==> config.mk <==
export PLATFORM = asap7
export DESIGN_NAME = biquad8_coeff_loader
export DESIGN_NICKNAME = d
export VERILOG_FILES = /design/src/rtl/biquad8_pkg.sv /design/src/rtl/biquad8_coeff_shadow.sv /design/src/rtl/biquad8_coeff_loader.sv
export SDC_FILE = /design/constraint.sdc
export NUM_CORES = 1
export LEC_CHECK = 0
export BUFFER_PORTS_ARGS = -buffer_cell BUFx2_ASAP7_75t_R
export CAP_MARGIN = 20
export CORE_UTILIZATION = 40
export CORNER = WC
export DETAILED_ROUTE_END_ITERATION = 12
export HOLD_SLACK_MARGIN = 8.0
export PLACE_DENSITY_LB_ADDON = 0.12
export SLEW_MARGIN = 10
export SYNTH_ARGS = -nofsm -noshare
export SYNTH_HDL_FRONTEND = slang
export SYNTH_SLANG_ARGS = --single-unit
==> constraint.sdc <==
# times in ps, capacitances in fF
create_clock -name clk -period 1860 [get_ports clk]
set_input_delay 186 -clock clk [delete_from_list [all_inputs] [get_ports clk]]
set_output_delay 186 -clock clk [all_outputs]
set_load 3 [all_outputs]
==> src/rtl/biquad8_pkg.sv <==
// Shared definitions for the biquad8 coefficient loader: loader state
// encoding, shadow address map bases and chain-tail write addresses.
package biquad8_pkg;

    typedef enum logic [2:0] {
        IDLE   = 3'd0,
        LOAD_F = 3'd1,
        LOAD_G = 3'd2,
        UPDATE = 3'd3,
        DONE   = 3'd4
    } state_t;

    localparam int unsigned ADR_BITS = 5;
    localparam int unsigned F_BASE   = 0;
    localparam int unsigned G_BASE   = 16;

    // Tail addresses of the default-length chains (FLEN=8, GLEN=9).
    localparam logic [ADR_BITS-1:0] F_TAIL_ADR = 5'h07;
    localparam logic [ADR_BITS-1:0] G_TAIL_ADR = 5'h18;

    // Address of the last DSP in a chain starting at base with len taps.
    function automatic logic [ADR_BITS-1:0] tail_adr(input int unsigned base,
                                                     input int unsigned len);
        return ADR_BITS'(base + len - 1);
    endfunction

endpackage

==> src/rtl/biquad8_coeff_shadow.sv <==
// Shadow coefficient store: F entries at F_BASE.., G entries at G_BASE..
// One write port, one registered read port with write-first forwarding,
// and (with BIQUAD8_COEFF_READBACK_EN) a registered readback port.
// Contents are deliberately not reset.
module biquad8_coeff_shadow
    import biquad8_pkg::*;
#(
    parameter int unsigned COEFF_BITS = 18,
    parameter int unsigned FLEN       = 8,
    parameter int unsigned GLEN       = 9
) (
    input  logic                  clk,
    input  logic                  wr_en,
    input  logic [4:0]            wr_adr,
    input  logic [COEFF_BITS-1:0] wr_dat,
    input  logic [4:0]            rd_adr,
    output logic [COEFF_BITS-1:0] rd_dat
`ifdef BIQUAD8_COEFF_READBACK_EN
    ,
    input  logic [4:0]            rb_adr,
    output logic [COEFF_BITS-1:0] rb_dat
`endif
);

    logic [COEFF_BITS-1:0] f_mem [FLEN];
    logic [COEFF_BITS-1:0] g_mem [GLEN];
    logic [COEFF_BITS-1:0] rd_val;

    // Write the addressed entry; unmapped addresses match nothing.
    always_ff @(posedge clk) begin
        if (wr_en) begin
            for (int unsigned k = 0; k < FLEN; k++) begin
                if (wr_adr == ADR_BITS'(F_BASE + k)) f_mem[k] <= wr_dat;
            end
            for (int unsigned k = 0; k < GLEN; k++) begin
                if (wr_adr == ADR_BITS'(G_BASE + k)) g_mem[k] <= wr_dat;
            end
        end
    end

    // Read mux for the transfer port; unmapped addresses read as zero.
    always_comb begin
        rd_val = '0;
        for (int unsigned k = 0; k < FLEN; k++) begin
            if (rd_adr == ADR_BITS'(F_BASE + k)) rd_val = f_mem[k];
        end
        for (int unsigned k = 0; k < GLEN; k++) begin
            if (rd_adr == ADR_BITS'(G_BASE + k)) rd_val = g_mem[k];
        end
    end

    // Registered read; a same-edge write to the read address is forwarded
    // so a write issued together with commit reaches the transfer.
    always_ff @(posedge clk) begin
        rd_dat <= (wr_en && (wr_adr == rd_adr)) ? wr_dat : rd_val;
    end

`ifdef BIQUAD8_COEFF_READBACK_EN
    logic [COEFF_BITS-1:0] rb_val;

    // Readback mux; unmapped addresses read as zero.
    always_comb begin
        rb_val = '0;
        for (int unsigned k = 0; k < FLEN; k++) begin
            if (rb_adr == ADR_BITS'(F_BASE + k)) rb_val = f_mem[k];
        end
        for (int unsigned k = 0; k < GLEN; k++) begin
            if (rb_adr == ADR_BITS'(G_BASE + k)) rb_val = g_mem[k];
        end
    end

    // Readback register: stored value one cycle after the address.
    always_ff @(posedge clk) begin
        rb_dat <= rb_val;
    end
`endif

endmodule

==> src/rtl/biquad8_coeff_loader.sv <==
// Coefficient loader for the pole FIR: software fills a shadow store,
// commit streams F then G (tail entry first) into the B-cascades at the
// chain-tail addresses, then pulses coeff_update_o and done_o.
// Optional readback port: define BIQUAD8_COEFF_READBACK_EN.
module biquad8_coeff_loader
    import biquad8_pkg::*;
#(
    parameter int unsigned COEFF_BITS = 18,
    parameter int unsigned FLEN       = 8,
    parameter int unsigned GLEN       = 9
) (
    input  logic                  clk,
    input  logic                  rst,
    input  logic [4:0]            cfg_adr_i,
    input  logic [COEFF_BITS-1:0] cfg_dat_i,
    input  logic                  cfg_wr_i,
    input  logic                  commit_i,
    output logic                  busy_o,
    output logic                  done_o,
    output logic                  err_o,
    input  logic                  err_clr_i,
    output logic [4:0]            coeff_adr_o,
    output logic                  coeff_wr_o,
    output logic [COEFF_BITS-1:0] coeff_dat_o,
    output logic                  coeff_update_o
`ifdef BIQUAD8_COEFF_READBACK_EN
    ,
    input  logic [4:0]            rd_adr_i,
    output logic [COEFF_BITS-1:0] rd_dat_o
`endif
);

    localparam logic [4:0] F_TAIL = tail_adr(F_BASE, FLEN);
    localparam logic [4:0] G_TAIL = tail_adr(G_BASE, GLEN);

    state_t                state_q, state_d;
    logic [4:0]            cnt_q, cnt_d;
    logic                  err_q, err_d;
    logic [4:0]            shd_rd_adr;
    logic [COEFF_BITS-1:0] shd_rd_dat;
    logic                  shd_wr_en;

    assign shd_wr_en = cfg_wr_i && (state_q == IDLE);

    biquad8_coeff_shadow #(
        .COEFF_BITS (COEFF_BITS),
        .FLEN       (FLEN),
        .GLEN       (GLEN)
    ) u_shadow (
        .clk    (clk),
        .wr_en  (shd_wr_en),
        .wr_adr (cfg_adr_i),
        .wr_dat (cfg_dat_i),
        .rd_adr (shd_rd_adr),
        .rd_dat (shd_rd_dat)
`ifdef BIQUAD8_COEFF_READBACK_EN
        ,
        .rb_adr (rd_adr_i),
        .rb_dat (rd_dat_o)
`endif
    );

    // State, tap counter and sticky error register.
    always_ff @(posedge clk) begin
        if (rst) begin
            state_q <= IDLE;
            cnt_q   <= '0;
            err_q   <= 1'b0;
        end else begin
            state_q <= state_d;
            cnt_q   <= cnt_d;
            err_q   <= err_d;
        end
    end

    // Next state and outputs. The shadow read address is taken from the
    // next tap index so the registered read data lines up with the cycle
    // in which that tap is written out.
    always_comb begin
        state_d        = state_q;
        cnt_d          = cnt_q;
        shd_rd_adr     = '0;
        busy_o         = 1'b0;
        done_o         = 1'b0;
        coeff_wr_o     = 1'b0;
        coeff_update_o = 1'b0;
        coeff_adr_o    = '0;
        coeff_dat_o    = '0;

        case (state_q)
            IDLE: begin
                if (commit_i) begin
                    state_d    = LOAD_F;
                    cnt_d      = 5'(FLEN - 1);
                    shd_rd_adr = F_TAIL;
                end
            end
            LOAD_F: begin
                busy_o      = 1'b1;
                coeff_wr_o  = 1'b1;
                coeff_adr_o = F_TAIL;
                coeff_dat_o = shd_rd_dat;
                if (cnt_q == '0) begin
                    state_d    = LOAD_G;
                    cnt_d      = 5'(GLEN - 1);
                    shd_rd_adr = G_TAIL;
                end else begin
                    cnt_d      = cnt_q - 5'd1;
                    shd_rd_adr = 5'(F_BASE) + cnt_d;
                end
            end
            LOAD_G: begin
                busy_o      = 1'b1;
                coeff_wr_o  = 1'b1;
                coeff_adr_o = G_TAIL;
                coeff_dat_o = shd_rd_dat;
                if (cnt_q == '0) begin
                    state_d = UPDATE;
                end else begin
                    cnt_d      = cnt_q - 5'd1;
                    shd_rd_adr = 5'(G_BASE) + cnt_d;
                end
            end
            UPDATE: begin
                busy_o         = 1'b1;
                coeff_update_o = 1'b1;
                state_d        = DONE;
            end
            DONE: begin
                done_o  = 1'b1;
                state_d = IDLE;
            end
            default: state_d = IDLE;
        endcase

        // Error: commit outside IDLE, or a write dropped while busy.
        // Clear wins over a simultaneous set.
        err_d = err_q;
        if (err_clr_i) begin
            err_d = 1'b0;
        end else if (((state_q != IDLE) && commit_i) || (cfg_wr_i && busy_o)) begin
            err_d = 1'b1;
        end
        err_o = err_q;
    end

endmodule

==> asap7_excerpts/config.mk <==
# Excerpt of asap7/config.mk
# The design's config.mk overrides what is set with ?=.
export DONT_USE_CELLS          = *x1p*_ASAP7* *xp*_ASAP7*
export DONT_USE_CELLS          += SDF* ICG*
export PLACE_DENSITY ?= 0.60
export MIN_ROUTING_LAYER       ?= M2
export MIN_CLK_ROUTING_LAYER   ?= M4
export MAX_ROUTING_LAYER       ?= M7
==> asap7_excerpts/tech.lef <==
# Excerpt of asap7/lef/asap7_tech_1x_201209.lef
LAYER M2
  TYPE ROUTING ;
  DIRECTION HORIZONTAL ;
  WIDTH 0.018 ;
  PITCH 0.045 0.036 ;
END M2
LAYER M3
  TYPE ROUTING ;
  DIRECTION VERTICAL ;
  PITCH 0.036 ;
  WIDTH 0.018 ;
END M3
LAYER M4
  TYPE ROUTING ;
  DIRECTION HORIZONTAL ;
  PITCH 0.048 ;
  WIDTH 0.024 ;
END M4
LAYER M5
  TYPE ROUTING ;
  DIRECTION VERTICAL ;
  PITCH 0.048 ;
  WIDTH 0.024 ;
END M5
LAYER M6
  TYPE ROUTING ;
  DIRECTION HORIZONTAL ;
  PITCH 0.064 ;
  WIDTH 0.032 ;
END M6
LAYER M7
  TYPE ROUTING ;
  DIRECTION VERTICAL ;
  PITCH 0.064 ;
  WIDTH 0.032 ;
  TYPE ROUTING ;
  DIRECTION VERTICAL ;
END M7
# Excerpt of asap7/lef/asap7sc7p5t_28_R_1x_220121a.lef
SITE asap7sc7p5t
  CLASS CORE ;
  SIZE 0.054 BY 0.270 ;
END asap7sc7p5t
==> asap7_excerpts/setRC.tcl <==
# Excerpt of asap7/setRC.tcl
# kohm/um and fF/um, for estimates until the routed wires are extracted.
set_layer_rc -layer M2 -resistance 4.62311E-02 -capacitance 1.84542E-01
set_layer_rc -layer M3 -resistance 3.63251E-02 -capacitance 1.53955E-01
set_layer_rc -layer M4 -resistance 2.03083E-02 -capacitance 1.89434E-01
set_layer_rc -layer M5 -resistance 1.93005E-02 -capacitance 1.71593E-01
set_layer_rc -layer M6 -resistance 1.18619E-02 -capacitance 1.76146E-01
set_layer_rc -layer M7 -resistance 1.25311E-02 -capacitance 1.47030E-01
set_wire_rc -signal -resistance 3.23151E-02 -capacitance 1.73323E-01
set_wire_rc -clock -resistance 5.13971E-02 -capacitance 1.44549E-01
==> asap7_excerpts/cells.lib <==
/* Excerpt of the cell library that the flow read, with its values unchanged. Cells: for some kinds
   of gate, the type with the most instances after synthesis. It also covers part of the worst setup
   path after layout. Some of that path's arcs have their delay table, in full. Of an arc's
   conditions, only those that set its delay on the path are kept. Further tables are examples, with
   their first few index points only. Units and nominal conditions, the same in each file, are given
   once. Other cells, attributes and tables are omitted. */
/* asap7/lib/NLDM/asap7sc7p5t_AO_RVT_SS_nldm_211120.lib.gz */
library (asap7sc7p5t_AO_RVT_SS_nldm_211120) {
  delay_model : table_lookup;
  capacitive_load_unit (1,ff);
  leakage_power_unit : "1pW";
  time_unit : "1ps";
  voltage_unit : "1V";
  nom_temperature : 100;
  nom_voltage : 0.63;
  operating_conditions (PVT_0P63V_100C) {
    process : 1;
    temperature : 100;
    voltage : 0.63;
  }
  lu_table_template (delay_template_7x7_x1) {
    variable_1 : input_net_transition;
    variable_2 : total_output_net_capacitance;
  }
  power_lut_template (power_template_7x7_x1) {
    variable_1 : input_transition_time;
    variable_2 : total_output_net_capacitance;
  }
  cell (AO21x1_ASAP7_75t_R) {
    area : 0.08748;
    leakage_power () {
      value : 1595.57;
    }
    pin (Y) {
      direction : output;
      function : "(A1 * A2) + (B)";
      max_capacitance : 46.08;
      internal_power () {
        related_pin : "B";
        when : "(!A1 * !A2)";
        rise_power (power_template_7x7_x1) {
          index_1 ("5, 10, 20");
          index_2 ("0.72, 1.44, 2.88");
          values ( \
            "0.0825674, 0.085276, 0.087346", \
            "0.0801757, 0.0829891, 0.0852547", \
            "0.0757783, 0.0782676, 0.0810863" \
          );
        }
      }
    }
    pin (A1) {
      direction : input;
      capacitance : 0.514506;
      rise_capacitance : 0.514506;
      fall_capacitance : 0.50706;
    }
    pin (A2) {
      direction : input;
      capacitance : 0.528252;
      rise_capacitance : 0.528014;
      fall_capacitance : 0.528252;
    }
    pin (B) {
      direction : input;
      capacitance : 0.529141;
      rise_capacitance : 0.525341;
      fall_capacitance : 0.529141;
    }
  }
  cell (AOI221x1_ASAP7_75t_R) {
    area : 0.20412;
    pin (Y) {
      direction : output;
      function : "(!A1 * !B1 * !C) + (!A1 * !B2 * !C) + (!A2 * !B1 * !C) + (!A2 * !B2 * !C)";
      max_capacitance : 46.08;
      timing () {
        related_pin : "B1";
        timing_sense : negative_unate;
        timing_type : combinational;
        when : "(A1 * !A2 * B2 * !C)";
        cell_rise (delay_template_7x7_x1) {
          index_1 ("5, 10, 20, 40, 80, 160, 320");
          index_2 ("0.72, 1.44, 2.88, 5.76, 11.52, 23.04, 46.08");
          values ( \
            "19.4775, 26.3832, 40.0854, 67.3598, 121.849, 230.791, 448.641", \
            "20.7544, 27.6905, 41.4321, 68.7328, 123.239, 232.183, 450.023", \
            "23.0337, 30.0421, 43.8087, 71.1781, 125.677, 234.613, 452.478", \
            "26.9578, 34.6267, 48.4368, 75.8999, 130.415, 239.271, 457.175", \
            "32.0462, 41.1802, 57.2813, 84.8176, 139.41, 248.631, 466.676", \
            "38.0452, 49.7433, 69.5997, 102.44, 158.884, 267.759, 485.472", \
            "44.111, 59.4235, 84.7462, 126.096, 192.728, 306.097, 523.365" \
          );
        }
      }
    }
    pin (A1) {
      direction : input;
      capacitance : 0.820883;
      rise_capacitance : 0.808829;
      fall_capacitance : 0.820883;
    }
    pin (A2) {
      direction : input;
      capacitance : 0.775728;
      rise_capacitance : 0.771825;
      fall_capacitance : 0.775728;
    }
    pin (B1) {
      direction : input;
      capacitance : 0.822134;
      rise_capacitance : 0.813827;
      fall_capacitance : 0.822134;
    }
    pin (B2) {
      direction : input;
      capacitance : 0.782233;
      rise_capacitance : 0.77932;
      fall_capacitance : 0.782233;
    }
    pin (C) {
      direction : input;
      capacitance : 0.816621;
      rise_capacitance : 0.816621;
      fall_capacitance : 0.814927;
    }
  }
}
/* asap7/lib/NLDM/asap7sc7p5t_SEQ_RVT_SS_nldm_220123.lib */
library (asap7sc7p5t_SEQ_RVT_SS_nldm_220123) {
  power_lut_template (passive_power_template_7x1) {
    variable_1 : input_transition_time;
  }
  cell (DFFHQNx1_ASAP7_75t_R) {
    area : 0.2916;
    leakage_power () {
      value : 3148.24;
    }
    pin (QN) {
      direction : output;
      function : "IQN";
      max_capacitance : 46.08;
    }
    pin (CLK) {
      direction : input;
      capacitance : 0.446638;
      rise_capacitance : 0.446567;
      fall_capacitance : 0.446638;
      internal_power () {
        when : "(!D * !QN)";
        fall_power (passive_power_template_7x1) {
          index_1 ("5, 10, 20");
          values ( \
            "0.451302, 0.449199, 0.445102" \
          );
        }
      }
    }
    pin (D) {
      direction : input;
      capacitance : 0.524726;
      rise_capacitance : 0.524726;
      fall_capacitance : 0.518657;
    }
    ff (IQN,IQNN) {
      clocked_on : "CLK";
      next_state : "!D";
    }
  }
}
/* asap7/lib/NLDM/asap7sc7p5t_SIMPLE_RVT_SS_nldm_211120.lib.gz */
library (asap7sc7p5t_SIMPLE_RVT_SS_nldm_211120) {
  lu_table_template (delay_template_7x7_x1) {
    variable_1 : input_net_transition;
    variable_2 : total_output_net_capacitance;
  }
  cell (NAND2x1_ASAP7_75t_R) {
    area : 0.08748;
    pin (Y) {
      direction : output;
      function : "(!A) + (!B)";
      max_capacitance : 46.08;
      timing () {
        related_pin : "B";
        timing_sense : negative_unate;
        timing_type : combinational;
        cell_fall (delay_template_7x7_x1) {
          index_1 ("5, 10, 20, 40, 80, 160, 320");
          index_2 ("0.72, 1.44, 2.88, 5.76, 11.52, 23.04, 46.08");
          values ( \
            "9.04854, 12.295, 18.7377, 31.3295, 56.5121, 106.926, 207.685", \
            "10.6959, 13.9157, 20.2713, 32.9274, 58.1465, 108.504, 209.284", \
            "13.6523, 17.3212, 23.6727, 36.3268, 61.5266, 111.892, 212.49", \
            "17.6222, 22.6604, 30.5918, 43.5317, 68.4885, 118.522, 219.377", \
            "22.5577, 29.4689, 40.4363, 56.6554, 82.4762, 132.469, 232.882", \
            "28.3729, 38.0318, 53.0942, 75.6394, 108.877, 159.779, 261.03", \
            "34.65, 47.8183, 68.7592, 99.8869, 144.873, 213.552, 318.866" \
          );
        }
      }
    }
    pin (A) {
      direction : input;
      capacitance : 0.924899;
      rise_capacitance : 0.924899;
      fall_capacitance : 0.89242;
    }
    pin (B) {
      direction : input;
      capacitance : 0.924444;
      rise_capacitance : 0.924352;
      fall_capacitance : 0.924444;
    }
  }
  cell (NOR2x1_ASAP7_75t_R) {
    area : 0.08748;
    leakage_power () {
      value : 1352.53;
    }
    pin (Y) {
      direction : output;
      function : "(!A * !B)";
      max_capacitance : 46.08;
    }
    pin (A) {
      direction : input;
      capacitance : 0.940205;
      rise_capacitance : 0.913092;
      fall_capacitance : 0.940205;
    }
    pin (B) {
      direction : input;
      capacitance : 0.955654;
      rise_capacitance : 0.955654;
      fall_capacitance : 0.953931;
    }
  }
}
## Cells and area after synthesis, for the excerpt's cell types

Cells by type:

| cell type | number | area (µm²) |
|---|---|---|
| AO21x1 | 336 | 29.393 |
| DFFHQNx1 | 333 | 97.103 |
| NOR2x1 | 328 | 28.693 |
| NAND2x1 | 44 | 3.849 |
| AOI221x1 | 7 | 1.429 |
| other types (40) | 589 | 62.169 |
| total | 1637 | 222.637 |

## Worst setup path after layout, arc by arc

Loads are pin plus wire capacitance. Wire resistance can move a delay away from a plain table lookup.

| launch | value |
|---|---|
| path kind | register to register |
| launch clock arrival | 128.7 ps |

Arcs:

| cell type | pins | edge in and out | input wire delay (ps) | input transition (ps) | fanout | output load (fF) | arc delay (ps) | output arrival (ps) |
|---|---|---|---|---|---|---|---|---|
| DFFHQNx1 | CLK to QN | rise to fall | 0.0 | 21.8 | 9 | 7.54 | 124.8 | 253.5 |
| XOR2x2 | A to Y | fall to rise | 0.5 | 101.6 | 3 | 2.30 | 74.4 | 328.5 |
| NAND2x1 | B to Y | rise to fall | 0.3 | 28.2 | 1 | 0.70 | 15.2 | 343.9 |
| BUFx2 | A to Y | fall to fall | 0.1 | 29.2 | 20 | 25.72 | 87.4 | 431.4 |
| OR3x1 | A to Y | fall to fall | 1.0 | 152.8 | 8 | 7.92 | 111.7 | 544.1 |
| OA211x2 | C to Y | fall to fall | 1.6 | 96.3 | 10 | 13.42 | 123.5 | 669.2 |
| NAND2x2 | B to Y | fall to rise | 6.0 | 90.8 | 20 | 17.94 | 95.9 | 771.2 |
| NAND2x1 | B to Y | rise to fall | 4.5 | 158.0 | 8 | 6.32 | 78.1 | 853.8 |
| AO221x1 | C to Y | fall to fall | 0.7 | 96.3 | 1 | 0.46 | 60.5 | 914.9 |
| OA211x2 | C to Y | fall to fall | 0.0 | 18.0 | 1 | 0.98 | 57.5 | 972.5 |
| AOI221x1 | B1 to Y | fall to rise | 0.1 | 22.4 | 1 | 0.75 | 23.8 | 996.4 |

| at the end point | value |
|---|---|
| arrival time | 996.5 ps |
| data required time | 1954.2 ps |
| slack | 957.8 ps |

==> summary.md <==
| Metric | Value |
|---|---|
| Estimated wirelength of the detail-placed design | `3540 microns` |
| Mean instance size in the synthesized netlist | `0.1360 sq um` |
| Number of buffers created by CTS | `21` |
| Endpoint of the worst setup timing path | `u_shadow.rd_dat[10]` |
| Crit-path max FO | `20` |
| Vias in the first global route | `12770` |
| Max Fclk | `1108 MHz` |
| Leakage Power | `2628 nW` |
| Area overhead of the layout relative to synthesis | `2.999%` |
| Total routed wirelength | `5282 microns` |
| Number of nets produced by synthesis | `1665` |
| Longest Clk Path Bufs | `3` |
| Classification of the worst-slack hold path | `input pin to flip-flop` |
| Clock latency of the later-clocked register in the worst-skew pair | `129 ps` |
| Total number of vias | `14510` |
| Setup skew after layout | `12.25 ps` |
| Max capacitance violation total | `0` |
| CTS root buf | `BUFx8_ASAP7_75t_R` |
| RePlAce Congestion | `0.5615` |
| Initial DRC Count | `262` |
| Post-synthesis instance area | `222.6 sq um` |
| R2R Path Start | `state_q[1]` |
| Sinks on the clock net | `333` |
| Total die area | `655.0 sq um` |
| Run status | `finished, final reports clean` |
| Hold Buf Count CTS | `0` |
| Routed length on M3 | `2616 microns` |
| Maximum VDD drop | `0.0008596 V` |
| Most used cells in the layout excluding fill and tap cells | `AO21x1_ASAP7_75t_R (336), DFFHQNx1_ASAP7_75t_R (333), NOR2x1_ASAP7_75t_R (328), OA21x2_ASAP7_75t_R (82), BUFx2_ASAP7_75t_R (80)` |
| Floorplan Core Area | `553.0 sq um` |
| Sequential cell fraction of total power | `44.9%` |
| Count of cells along the worst register-to-register path | `10` |
| Internal power component | `0.0005847 W` |
| Primary FF master, synth | `DFFHQNx1_ASAP7_75t_R` |
| Vias per cell | `8.191` |
| Commonest non-fill, non-tap cell in the layout | `AO21x1_ASAP7_75t_R` |
| Share of the cycle needed by the critical path after routing | `48.51%` |
| Actual transition at the worst max-transition pin | `259.0 ps` |
| Unrepaired setup endpoints after global routing | `no` |
| Die X | `25.59 microns` |
| CP endpoint kind | `flip-flop` |
| Top-Level Pins | `56` |
| Initial Utilization | `40.26%` |
| Hold slack | `81.89 ps` |
| Flops & latches, synth | `333` |
| Data required time of the worst path | `1954 ps` |
| Pwr per Cell Area | `3762 nW/um^2` |
| Wire length on M4 | `331 microns` |
| Fraction of layout instances using a drive strength above 1 | `21.84%` |
| TritonCTS clock tree | `done` |
| Register-to-Register Setup Slack | `958 ps` |
| Sequential fraction of the synthesis area | `43.61%` |
| # setup viols final | `0` |
| Number of instances resized during post-cts repair | `0` |
| Final hold viol count | `0` |
| Post-CTS Setup Repair Bufs | `0` |
| Grt total ovfl | `0` |
| Detailed-routing wirelength on M2 | `2255 microns` |
| Final antenna-violating net count | `0` |
| Share of flip-flops with an asynchronous set or reset | `0%` |
| Relative slew slack | `19.07%` |
| Power spent charging and discharging nets | `0.0002753 W` |
| Crit start category | `flip-flop` |
| Number of max-slew violations in the final report | `0` |
| Worst Hold Path Cells | `2` |
| Synth Instances | `1637` |
| Die height | `25.59 microns` |
| Portion of total power attributed to combinational logic | `40.1%` |
| Switching part of the total | `31.91%` |
| Aggregate global-route resource usage | `9.591%` |
| Final net count | `1614` |
| WL per Instance | `2.981 microns` |
| Clock edge transition at the registers on the reported setup and hold paths | `22 ps` |
| Row count | `87` |
| Yosys warnings | `2` |
| R2r endpoint | `u_shadow.rd_dat[10]` |
| Antenna diode instance count | `0` |
| Clock network fraction of total power | `15.0%` |
| Library cells used by synthesis | `45` |
| Number of buffers added on ports | `55` |
| H-tree levels | `1` |
| First element of the critical path | `state_q[1]` |
| Remaining DRCs | `0` |
| Class of the most critical setup path | `flip-flop to flip-flop` |
| Sum Neg Setup Slack | `0 ps` |
| Wire length of the first global-routing pass | `7738 microns` |
| Pin count of the biggest net entering global routing | `37` |
| Min cycle time layout | `902.2 ps` |
| WP data arrival | `996 ps` |
| Detailed-router iteration count before antenna repair | `3` |
## per-stage QoR
stage	total power (W)	utilization (%)	cells	cell area (sq um)	setup slack, ps
floorplan	0.0006952	-	1637	222.6	1239
global placement	0.0007380	39.93	1737	220.9	989.0
detailed placement	0.0007390	39.93	1737	220.9	977.8
CTS	0.0008662	41.46	1772	229.3	965.2
global route	0.0008920	41.46	1772	229.3	928.7
finish	0.0008627	41.46	1772	229.3	957.8
## area by class of cell
cell class                 instances  area [sq um]
tap                              174         5.074
clock buffer                      29         7.727
timing repair buffer              82         6.007
multi-input combinational       1108         110.9
clock inverter                     6        0.7290
fill                            2609         323.7
sequential                       333         97.10
inverter                          40         1.808
## state kept, by name, summed over array words and instances (netlist names)
register         flops
err_o                1
cnt_q                5
state_q              3
u_shadow.g_mem     162
u_shadow.f_mem     144
u_shadow.rd_dat     18
## cells by family after synthesis
family | share of synthesized area [%]
DFF | 43.61
AOI/OAI and AO/OA | 28.66
and+or+nand+nor | 20.39
buffers and inverters | 6.588
xor gates and xnor gates | 0.7466
## power groups by stage
stage          combinational, W  sequential, W  clock, W
4_1_cts                0.000348       0.000387  0.000131
5_1_grt                0.000364       0.000392  0.000136
2_1_floorplan          0.000312       0.000383         0
6_report               0.000346       0.000387  0.000129
3_3_place_gp           0.000345       0.000393         0
3_5_place_dp           0.000347       0.000392         0
## routing by layer
| metal | vias up | GRT usage [%] | part of all wire, % |
|---|---|---|---|
| M1 | 5575 | - | - |
| M2 | 8277 | 23.26 | 43 |
| M3 | 585 | 20.12 | 50 |
| M4 | 77 | 1.704 | 6.3 |
| M5 | 0 | 1.272 | 1.5 |
| M6 | 0 | 0 | 0 |
| M7 | - | 0 | 0 |
## worst max-delay path, stage by stage (launching register included)
cell	delay [ps]
DFFHQNx1_ASAP7_75t_R	125
XOR2x2_ASAP7_75t_R	74
NAND2x1_ASAP7_75t_R	15
BUFx2_ASAP7_75t_R	87
OR3x1_ASAP7_75t_R	112
OA211x2_ASAP7_75t_R	124
NAND2x2_ASAP7_75t_R	96
NAND2x1_ASAP7_75t_R	78
AO221x1_ASAP7_75t_R	60
OA211x2_ASAP7_75t_R	58
AOI221x1_ASAP7_75t_R	24
## how the worst min path moves through the flow
stage / startpoint / end / slack (ps)
after floorplan: u_shadow.f_mem[0][13] / u_shadow.f_mem[0][13] / 94
after global placement: u_shadow.f_mem[0][16] / u_shadow.f_mem[0][16] / 96
after detailed placement: u_shadow.f_mem[0][16] / u_shadow.f_mem[0][16] / 96
after CTS: rst / cnt_q[1] / 74
after global routing: rst / cnt_q[1] / 74
final: rst / cnt_q[1] / 82
## synth_stat cells, types with 14 or more instances
cell | n | area, sq um
DFFHQNx1_ASAP7_75t_R | 333 | 97.10
BUFx2_ASAP7_75t_R | 130 | 9.477
OA211x2_ASAP7_75t_R | 25 | 2.916
NOR2x1_ASAP7_75t_R | 328 | 28.69
INVx1_ASAP7_75t_R | 39 | 1.706
AO221x1_ASAP7_75t_R | 18 | 2.624
AND3x1_ASAP7_75t_R | 36 | 3.149
AND4x1_ASAP7_75t_R | 14 | 1.429
AND2x2_ASAP7_75t_R | 31 | 2.712
NAND2x1_ASAP7_75t_R | 44 | 3.849
OA222x2_ASAP7_75t_R | 29 | 5.074
OA22x2_ASAP7_75t_R | 30 | 4.374
OA21x2_ASAP7_75t_R | 82 | 8.369
AO21x1_ASAP7_75t_R | 336 | 29.39
OAI21x1_ASAP7_75t_R | 16 | 1.866
Note: power is estimated with default switching activity, not from simulation.
